**src/rtl/pipelined_cla_adder.sv**
```systemverilog
// Pipelined carry-lookahead adder: one BLOCK-bit lookahead block per stage, skewed operands, deskewed sum, valid tag.
// Optional feature macro: ADDER_SUB_MODE_EN (adds the sub port for A - B).
module pipelined_cla_adder #(
    parameter int unsigned WIDTH = 16,
    parameter int unsigned BLOCK = 4
) (
    input  logic             clk,
    input  logic             rst,
    input  logic             in_valid,
    input  logic [WIDTH-1:0] in1,
    input  logic [WIDTH-1:0] in2,
    input  logic             cin,
`ifdef ADDER_SUB_MODE_EN
    input  logic             sub,
`endif
    output logic             out_valid,
    output logic [WIDTH-1:0] out,
    output logic             cout,
    output logic             ovf
);
    localparam int unsigned BLK    = (BLOCK < 1) ? 1 : BLOCK;
    localparam int unsigned STAGES = (WIDTH / BLK < 1) ? 1 : WIDTH / BLK;

    if (BLOCK < 1) begin : g_bad_block
        $error("pipelined_cla_adder: BLOCK must be at least 1");
    end
    if ((WIDTH == 0) || (WIDTH % BLK != 0)) begin : g_bad_width
        $error("pipelined_cla_adder: WIDTH must be a non-zero multiple of BLOCK");
    end

    // c[i+1] as a flat sum of products over g/p terms, so no carry ripples inside a block
    function automatic logic [BLK:0] cla_carries(input logic [BLK-1:0] g,
                                                 input logic [BLK-1:0] p,
                                                 input logic           c0);
        logic [BLK:0] c;
        logic         term;
        c    = '0;
        c[0] = c0;
        for (int unsigned i = 0; i < BLK; i++) begin
            term = c0;
            for (int unsigned m = 0; m <= i; m++) term = term & p[m];
            c[i+1] = term;
            for (int unsigned j = 0; j <= i; j++) begin
                term = g[j];
                for (int unsigned m = j + 1; m <= i; m++) term = term & p[m];
                c[i+1] = c[i+1] | term;
            end
        end
        return c;
    endfunction

    // level 0 is the input register; level k+1 is written by stage k
    logic [WIDTH-1:0] a_q [0:STAGES-1];
    logic [WIDTH-1:0] b_q [0:STAGES-1];
    logic             c_q [0:STAGES];
    logic             v_q [0:STAGES];
    logic [WIDTH-1:0] s_q [1:STAGES];
    logic             ovf_q;

    logic [WIDTH-1:0] b_in;
    logic             c_in;

`ifdef ADDER_SUB_MODE_EN
    // subtraction enters as A + ~B + 1 and then travels the ordinary add pipeline
    always_comb begin
        b_in = sub ? ~in2 : in2;
        c_in = cin | sub;
    end
`else
    always_comb begin
        b_in = in2;
        c_in = cin;
    end
`endif

    always_ff @(posedge clk or negedge rst) begin
        if (!rst) begin
            v_q[0] <= 1'b0;
            a_q[0] <= '0;
            b_q[0] <= '0;
            c_q[0] <= 1'b0;
        end else begin
            v_q[0] <= in_valid;
            a_q[0] <= in1;
            b_q[0] <= b_in;
            c_q[0] <= c_in;
        end
    end

    for (genvar k = 0; k < STAGES; k++) begin : g_stage
        logic [BLK-1:0]   blk_a;
        logic [BLK-1:0]   blk_b;
        logic [BLK-1:0]   blk_s;
        logic [BLK:0]     cc;
        logic [WIDTH-1:0] s_prev;
        logic [WIDTH-1:0] s_next;

        if (k == 0) begin : g_first
            always_comb s_prev = '0;
        end else begin : g_rest
            always_comb s_prev = s_q[k];
        end

        // operands shift down one block per stage; finished sum blocks enter at the top and shift down
        always_comb begin
            blk_a  = a_q[k][BLK-1:0];
            blk_b  = b_q[k][BLK-1:0];
            cc     = cla_carries(blk_a & blk_b, blk_a ^ blk_b, c_q[k]);
            blk_s  = (blk_a ^ blk_b) ^ cc[BLK-1:0];
            s_next = (s_prev >> BLK) | (WIDTH'(blk_s) << (WIDTH - BLK));
        end

        if (k < STAGES - 1) begin : g_mid
            always_ff @(posedge clk or negedge rst) begin
                if (!rst) begin
                    a_q[k+1] <= '0;
                    b_q[k+1] <= '0;
                    c_q[k+1] <= 1'b0;
                    v_q[k+1] <= 1'b0;
                    s_q[k+1] <= '0;
                end else begin
                    a_q[k+1] <= a_q[k] >> BLK;
                    b_q[k+1] <= b_q[k] >> BLK;
                    c_q[k+1] <= cc[BLK];
                    v_q[k+1] <= v_q[k];
                    s_q[k+1] <= s_next;
                end
            end
        end else begin : g_last
            // result registers load only for valid entries, so outputs hold across bubbles
            always_ff @(posedge clk or negedge rst) begin
                if (!rst) begin
                    v_q[k+1] <= 1'b0;
                    s_q[k+1] <= '0;
                    c_q[k+1] <= 1'b0;
                    ovf_q    <= 1'b0;
                end else begin
                    v_q[k+1] <= v_q[k];
                    if (v_q[k]) begin
                        s_q[k+1] <= s_next;
                        c_q[k+1] <= cc[BLK];
                        ovf_q    <= cc[BLK] ^ cc[BLK-1];
                    end
                end
            end
        end
    end

    always_comb begin
        out_valid = v_q[STAGES];
        out       = s_q[STAGES];
        cout      = c_q[STAGES];
        ovf       = ovf_q;
    end

endmodule
```
**config.mk**
```make
export PLATFORM = asap7
export DESIGN_NAME = pipelined_cla_adder
export DESIGN_NICKNAME = d
export VERILOG_FILES = /design/src/rtl/pipelined_cla_adder.sv
export SDC_FILE = /design/constraint.sdc
export NUM_CORES = 1
export LEC_CHECK = 0
export ABC_AREA = 1
export ABC_CLOCK_PERIOD_IN_PS = 1090
export CAP_MARGIN = 30
export CORE_AREA = 1 1 12.5 12.7
export CORNER = WC
export DETAILED_ROUTE_END_ITERATION = 10
export DIE_AREA = 0 0 13.5 13.7
export DONT_BUFFER_PORTS = 1
export PLACE_DENSITY = 0.66
export SYNTH_ARGS = -nofsm -noshare
export SYNTH_HDL_FRONTEND = slang
export SYNTH_SLANG_ARGS = --single-unit
```
**constraint.sdc**
```tcl
# times in ps, capacitances in fF
create_clock -name clk -period 1090 [get_ports clk]
set_input_delay 109 -clock clk [delete_from_list [all_inputs] [get_ports clk]]
set_output_delay 109 -clock clk [all_outputs]
set_load 1 [all_outputs]
```
==> results of run 1 <==
==> registers in the layout, indices dropped and copies added (netlist names) <==
signal          cells
a_q                40
b_q                40
c_q                 4
cout                1
g_stage.s_prev     24
out                16
out_valid           1
ovf                 1
v_q                 4
==> metal layers <==
layer	global-route usage, %	wire [µm]	up-vias	share of wire, %
M1	-	-	1153	-
M2	9.989	231	1580	33
M3	10.68	369	118	52
M4	3.158	69	35	9.8
M5	2.823	33	0	4.7
M6	0	0	0	0
M7	0	0	-	0
==> layout make-up <==
cell class | count | share of cell area, %
tap | 86 | 3.062
inverter | 141 | 7.584
clock inverter | 5 | 0.4985
sequential | 131 | 60.64
multi-input combinational | 56 | 8.634
clock buffer | 27 | 6.231
timing repair buffer | 70 | 6.356
tie | 131 | 6.997
==> power groups by stage <==
stage | sequential, mW | clock, mW | combinational [mW]
after floorplan | 0.109 | 0 | 0.0176
after global placement | 0.109 | 0 | 0.0182
after detailed placement | 0.110 | 0 | 0.0185
after CTS | 0.108 | 0.118 | 0.0239
after global routing | 0.108 | 0.122 | 0.0258
final | 0.108 | 0.117 | 0.0237
==> through the flow <==
| step | hold WS, ps | cells | cell area [µm²] | util, % |
|---|---|---|---|---|
| final | 15.14 | 647 | 81.90 | 61.62 |
| after global routing | 7.541 | 647 | 81.90 | 61.62 |
| after CTS | 12.38 | 647 | 81.90 | 61.62 |
| after global placement | 67.69 | 546 | 71.25 | 53.61 |
| after floorplan | 67.23 | 463 | 69.60 | - |
| after detailed placement | 67.87 | 546 | 71.25 | 53.61 |
==> how the worst min path moves through the flow <==
stage / startpoint / to / slack (ps) / cells past startpoint
final: in1[0] / a_q[48] / 15 / 2
after global routing: in1[0] / a_q[48] / 8 / 2
after CTS: in1[15] / a_q[63] / 12 / 2
after detailed placement: a_q[20] / a_q[0] / 68 / 1
after global placement: a_q[58] / a_q[38] / 68 / 1
after floorplan: a_q[20] / a_q[0] / 67 / 1
==> cell usage in the layout (no fill, tap or decap) <==
cell,instances
NOR2x1,16
OR2x2,1
AND2x2,1
BUFx4,1
DFFASRHQNx1,131
FAx1,15
INVx1,140
XOR2x1,1
AO21x1,7
AOI21x1,1
AOI22x1,1
NAND2x1,1
TIEHIx1,131
BUFx8,7
OAI21x1,1
BUFx10,19
BUFx2,70
AO21x2,10
INVx3,2
XOR2x2,1
INVx4,4
==> kinds of logic after synthesis <==
group,after synthesis,synth area share (%)
flip-flops,131,77.69
buffers and inverters,145,11.18
other,1,0.06843
XOR/XNOR,2,0.5246
AO/OA/AOI/OAI,20,3.148
adder cells (fa/ha/maj),15,4.790
AND/OR/NAND/NOR,19,2.600
==> results.md, run 1 <==
- Number of synthesized register bits: around 130
- Arrival @ worst endpoint: between 400 and 500 ps
- Avg WL per Cell: 1.088 µm
- CTS tree: done
- Clk_skew: 8.395 ps
- Sequential power share: 43.4%
- Slew margin rel.: 12.66%
- Slowest-stage cell, CP: DFFASRHQNx1
- P_int: approximately 0.19 mW
- Die area: 185.0 µm²
- Die Y: 13.70 µm
- Setup TNS: 0 ps
- WS Path Type: flop to flop
- Leakage: 610.3 nW
- FFs w/ async S/R, synth: 100.0%
- Critical path launch point: b_q[16]
- Final Slew Violations: 0
- Layout area overhead: 28.12%
- Synth Warn #: 1
- Die width: 13.50 µm
- Top cell type's share of synthesized area: 77.69%
- Ratio of cells with drive above 1 in the final layout: 20.68%
- PortBufs: 0
- Post-synth top area cell: DFFASRHQNx1
- Power share of the clock group: 47.0%
- Clk buf depth: 2
- I/O pins: 55
- Post CTS Setup Buffer Count: 0
- First-pass iteration count of the detailed router: 3
- CP endpoint: g_stage[3].s_prev[15]
- Final ANT Viol Nets: 0
- Sequential element share of the synthesized area: 77.69%
- Largest net degree at the start of global routing: ~130
- Reg clk slew, reported paths: about 22 ps
- Layout Nets: between 500 and 600
- Synth Instances: 333
- Psw: 0.05813 mW
- Final setup viols: 0
- Fin crit share: 37.17%
- Worst setup EP type: flop
- Maxcap violations: 0
- Comb power frac: 9.6%
- Vias in the first global route: 2987
- CP max stage delay: 80 ps
- Core area: 132.9 µm²
- R2r worst-path depth: 9
- CTS H-Tree Depth: 4
- Largest vdd supply drop: 0.001281 V
- Placement Setup Slack: 682.1 ps
- CTS Root Cell: BUFx4
- Placed wire-length estimate: 457.9 µm
- GPL Wtd Cong: between 0.5 and 0.6
- Worst path cell trace: INVx1, FAx1, INVx1, FAx1, INVx1, FAx1, INVx1, FAx1, INVx1
- Tot GR Track Use: under 10%
- Main area contributors after synthesis: DFFASRHQNx1 78%, INVx1 9.6%, FAx1 4.8%
- Critical path depth in cells: 9
- PD cells: 3030 nW/µm²
- Drt drc: 0
- Startpoint Class: flop
- Req. time, crit path: 1174 ps
- Filler cells: ~600
- Capture point of the worst reg-to-reg path: g_stage[3].s_prev[15]
- ANT cells: 0
- Register area: ~50 µm²
- Via density: 4.461
- WL final: 704 µm
- FMAX: 2468 MHz
- Cts hold-fix bufs: 69
- Worst-Margin Slew: 279.5 ps
- Grt total ovfl: 0
- Worst path buffer plus inverter count: 5
- First-pass GRT wire length: 1273 µm
- Count leader, synth: INVx1
- Mapped Avg Cell Area: between 0.15 and 0.2 µm²
- Setup ws final: approximately 700 ps
- Num CTS Buffers: 17
- Reg2reg start: b_q[16]
- Via count: between 2000 and 3000
- Switching share of power: between 20% and 30%
- Critical path fanouts, max: 1
- Clk Latency, worst-skew pair: around 120 ps
- First DRT Iteration DRCs: 105
- Crit path max-delay family: adder cells
- Most instantiated cells after synthesis: 140 x INVx1, 131 x DFFASRHQNx1, 16 x NOR2x1, 15 x FAx1, 10 x AO21x2
- Top_reg_cell synth: DFFASRHQNx1
- TritonCTS Sinks: 131
- Distinct cells, synth: 18
- Starting Density: 48.09%
- Final hold viol count: 0
- Synthesized cell area: 63.92 µm²
- Most used cell, CP: INVx1
- Multi-input gate area: 7.071 µm²
- Fin crit period: 405.2 ps
- Unrepaired setup endpoints after global routing: no
- R2R Setup Slk: 685 ps
- Status: finished clean
- Power Total: 0.2481 mW
- Row count: between 40 and 50
- Worst hold path class: input port to flop
Power figures use the tool's default switching activity.
==> inputs of run 2 (changes only) <==
ABC_CLOCK_PERIOD_IN_PS = 340   (was 1090)
PLACE_DENSITY = 0.69   (was 0.66)
clock period = 340 ps   (was 1090 ps; I/O delays follow)
==> results.md, run 2 (synthesis gave the netlist of run 1 again) <==
- PD cells: 8877 nW/µm²
- Maxcap violations: 0
- M4 WL post-DR: 98 µm
- CTS H-Tree Depth: 4
- Die width: 13.50 µm
- Via density: 4.824
- Leakage: 703.4 nW
- Placed cell count: about 550
- Row count: 43
- Worst setup EP type: flop
- Final setup viols: 13
- CTS Root Cell: BUFx4
- Grt total ovfl: 0
- R2r worst-path depth: 9
- Largest net degree at the start of global routing: 132
- Placement Setup Slack: -62.45 ps
- Final hold viol count: 0
- Via count: around 3600
- Die Y: 13.70 µm
- Startpoint Class: flop
- WL M2: approximately 300 µm
- Status: finished with violations
- Worst-Margin Slew: between 200 and 300 ps
- Final Slew Violations: 0
- Layout area overhead: 39.64%
- I/O pins: 55
- Most frequent cells in the layout: 174 x BUFx2, 135 x INVx1, 131 x DFFASRHQNx1, 131 x TIEHIx1, 18 x BUFx10
- Num CTS Buffers: 17
- Filler cells: 538
- Post CTS Setup Buffer Count: 0
- Worst hold path class: input port to flop
- Core area: roughly 130 µm²
- Ratio of cells with drive above 1 in the final layout: 33.93%
- WL final: 1012 µm
- First-pass iteration count of the detailed router: 4
- Failing checks: setup timing
- Layout Nets: a little over 700
- M3 wire length: between 500 and 600 µm
- Unrepaired setup endpoints after global routing: yes
- CTS tree: done
- Clk Latency, worst-skew pair: 122 ps
- ANT cells: 0
- Slew margin rel.: 16.77%
- Starting Density: 48.09%
- Drt drc: 0
- Reg clk slew, reported paths: 22 ps
- Commonest non-fill, non-tap cell in the layout: BUFx2
- Critical path fanouts, max: 1
- Arrival @ worst endpoint: 511 ps
- Req. time, crit path: 426 ps
- Avg WL per Cell: 1.346 µm
- GPL Wtd Cong: between 0.5 and 0.6
- Vias in the first global route: between 3000 and 4000
- Worst hold stages: 5
- Fin cells: 752
- First DRT Iteration DRCs: 65
- Largest vdd supply drop: 0.004356 V
- First-pass GRT wire length: 1436 µm
- Die area: 185.0 µm²
- WS Path Type: flop to flop
- Clk buf depth: 2
- Setup TNS: -476.7 ps
- Setup ws final: -84.88 ps
- Fin crit period: 424.9 ps
- Final ANT Viol Nets: 0
- FMAX: 2354 MHz
- Power Total: 0.7924 mW
- TritonCTS Sinks: 131
- Placed wire-length estimate: 438.7 µm
- PortBufs: 0
- Fin crit share: 125.0%
- Clk_skew: just over 8 ps
- Tot GR Track Use: roughly 6%
## run 2: changes by cell type in the layout (fill, tap and decap cells not counted), sizes merged
cell | previous run | this run
INV | 146 | 151
BUF | 97 | 197
## run 2: report_power, final
group	switching (mW)	internal [mW]	total, mW
Clock	0.143	0.210	0.353
Combinational	0.0515	0.0420	0.0937
Sequential	0.0118	0.333	0.345
Total	0.206	0.585	0.792
## run 2: final cells by class
| class | count | area [µm²] | share of cell area (%) |
|---|---|---|---|
| sequential | 131 | 49.66 | 55.64 |
| timing repair buffer | 175 | 12.93 | 14.49 |
| multi-input combinational | 56 | 7.071 | 7.922 |
| inverter | 141 | 6.284 | 7.040 |
| tie | 131 | 5.730 | 6.419 |
| clock buffer | 22 | 4.199 | 4.704 |
| tap | 86 | 2.508 | 2.810 |
| clock inverter | 10 | 0.8748 | 0.9801 |
## run 2: routing by layer
layer,part of all wire [%],GRT usage (%),vias to the layer above
M7,0,0,-
M6,0,0,0
M5,4.1,3.220,0
M2,30,11.52,2007
M3,56,12.68,213
M4,9.7,3.049,44
M1,-,-,1364
## run 2: final timing paths
check	start	end	slack, ps
worst max-delay path	c_q[4]	g_stage[1].s_prev[15]	-85
worst min-delay path	in1[3]	a_q[51]	18
worst max register to register	c_q[4]	g_stage[1].s_prev[15]	-85
worst min register to register	a_q[22]	a_q[2]	60
min in group asynchronous	rst	a_q[43]	21
max in group asynchronous	rst	out[12]	232
## run 2: worst max-delay path, cell delays in order, from the launching register on
cell	delay (ps)
DFFASRHQNx1	88
INVx1	25
FAx1	34
INVx1	28
FAx1	36
INVx1	27
FAx1	33
INVx1	28
FAx1	69
INVx1	21
## run 2: metrics by stage
step                      cell area (µm²)  hold slack (ps)  utilization [%]
after floorplan                     69.60            5.752                -
after global placement              71.33            8.793            53.66
after detailed placement            71.33            8.227            53.66
after CTS                           85.05           -38.28            63.99
after global routing                89.26            11.91            67.16
final                               89.26            18.21            67.16
## run 2: timing repair
action | in CTS | in global routing
endpoints found under the setup margin | 12 | 13
endpoints found under the hold margin | 165 | 31
hold buffers | 117 | 57
pin swaps | 1 | 5
==> inputs of run 3 (changes only) <==
PLACE_DENSITY = 0.8   (was 0.69)
==> results.md, run 3 (synthesis gave the netlist of run 1 again) <==
- Most frequent cells in the layout: 180 x BUFx2, 135 x INVx1, 131 x DFFASRHQNx1, 131 x TIEHIx1, 18 x BUFx10
- First-pass GRT wire length: 1479 µm
- Die area: 185.0 µm²
- ANT cells: 0
- Arrival @ worst endpoint: around 530 ps
- Fin cells: 753
- Placed wire-length estimate: 482.6 µm
- Busiest grt layer: M3
- Global routing usage on M3: 14.23%
- Grt total ovfl: 0
- WS Path Type: flop to flop
- Fin crit share: 130.5%
- CTS Root Cell: BUFx4
- TritonCTS Sinks: approximately 130
- Worst path cell trace: INVx2, FAx1, INVx1, FAx1, INVx1, FAx1, INVx1, FAx1, INVx1
- Final ANT Viol Nets: 0
- Req. time, crit path: 425 ps
- First DRT Iteration DRCs: 81
- Layout area overhead: 39.67%
- Die Y: 13.70 µm
- GPL Wtd Cong: approximately 0.5
- Via count: 3611
- PD cells: 8771 nW/µm²
- Commonest non-fill, non-tap cell in the layout: BUFx2
- FMAX: 2253 MHz
- Dpl cell area: just over 70 µm²
- Final hold viol count: 0
- Placed cell count: 548
- Grt M2 use: between 10% and 20%
- I/O pins: 55
- Final setup viols: 13
- Worst setup EP type: flop
- Leakage: 702.3 nW
- Status: finished with violations
- Slowest-stage cell, CP: DFFASRHQNx1
- Post-Route Utilization: 67.17%
- Drt drc: 0
- Clk_skew: 10.39 ps
- PortBufs: 0
- Core area: between 100 and 150 µm²
- Layout Nets: 706
- Reg clk slew, reported paths: around 21 ps
- Final Instance Area: 89.27 µm²
- Placement Setup Slack: -66.09 ps
- Critical path fanouts, max: 1
- Fin crit period: 443.8 ps
- Setup TNS: -591.4 ps
- CTS H-Tree Depth: 4
- Final Slew Violations: 0
- Die width: 13.50 µm
- Crit path max-delay family: adder cells
- Worst-Margin Slew: 267.9 ps
- M4 Use GR: 2.918%
- CTS tree: done
- Startpoint Class: flop
- Clk Latency, worst-skew pair: between 100 and 150 ps
- Num CTS Buffers: 17
- Worst hold path class: input port to asynchronous set/reset pin
- WL final: 1090 µm
- First-pass iteration count of the detailed router: 4
- Avg WL per Cell: 1.448 µm
- Largest vdd supply drop: about 0.0047 V
- CP max stage delay: 90 ps
- Via density: 4.795
- Row count: 43
- Maxcap violations: 0
- Unrepaired setup endpoints after global routing: yes
- Tot GR Track Use: 6.481%
- Largest net degree at the start of global routing: 132
- Vias in the first global route: 3369
- Worst path buffer plus inverter count: 5
- Starting Density: 48.09%
- Ratio of cells with drive above 1 in the final layout: 34.03%
- Clk buf depth: 2
- Setup ws final: -103.8 ps
- Failing checks: setup timing
- Slew margin rel.: 16.29%
-- run 3: area by class of cell --
cell class | count | area [µm²]
sequential | 131 | 49.66
fill | 531 | 43.64
timing repair buffer | 177 | 13.17
multi-input combinational | 56 | 7.071
inverter | 141 | 6.284
tie | 131 | 5.730
clock buffer | 28 | 4.636
tap | 86 | 2.508
clock inverter | 3 | 0.2187
-- run 3: through the flow --
stage	power, mW	hold slack, ps
after floorplan	0.4055	5.752
after global placement	0.4087	8.427
after detailed placement	0.4107	7.890
after CTS	0.7709	-36.66
after global routing	0.8067	11.90
final	0.7830	10.61
-- run 3: final timing paths --
check	cells past startpoint	startpoint	slack, ps	to
worst max-delay path	9	b_q[48]	-104	g_stage[1].s_prev[15]
worst min-delay path	4	rst	11	out[8]
worst max register to register	9	b_q[48]	-104	g_stage[1].s_prev[15]
worst min register to register	1	v_q[2]	61	v_q[1]
max in group asynchronous	4	rst	237	a_q[48]
min in group clk	5	in1[1]	18	a_q[49]
-- run 3: where the power goes --
group	switching (mW)	leakage [nW]	total (mW)	internal [mW]
Combinational	0.0521	282	0.0950	0.0426
Sequential	0.0126	326	0.346	0.333
Clock	0.127	94.4	0.342	0.215
Total	0.192	702	0.783	0.590
-- run 3: what timing repair did --
item                                   in CTS  in global routing
pin swaps                                   1                  0
endpoints found under the hold margin     165                 38
setup buffers                               0                  0
hold buffers                              117                 57
setup endpoints to repair                  13                 13
gates cloned                                0                  0
-- run 3: worst min-delay path: cells and delay by family --
kind,cells,cell delay [ps]
buffers and inverters,4,146
-- run 3: layer usage --
layer / up-vias / part of all wire, % / wire length, µm
M3: 218 / 60 / 655
M6: 0 / 0 / 0
M7: - / 0 / 0
M5: 0 / 4.3 / 47
M2: 1990 / 28 / 301
M1: 1365 / - / -
M4: 38 / 7.9 / 86
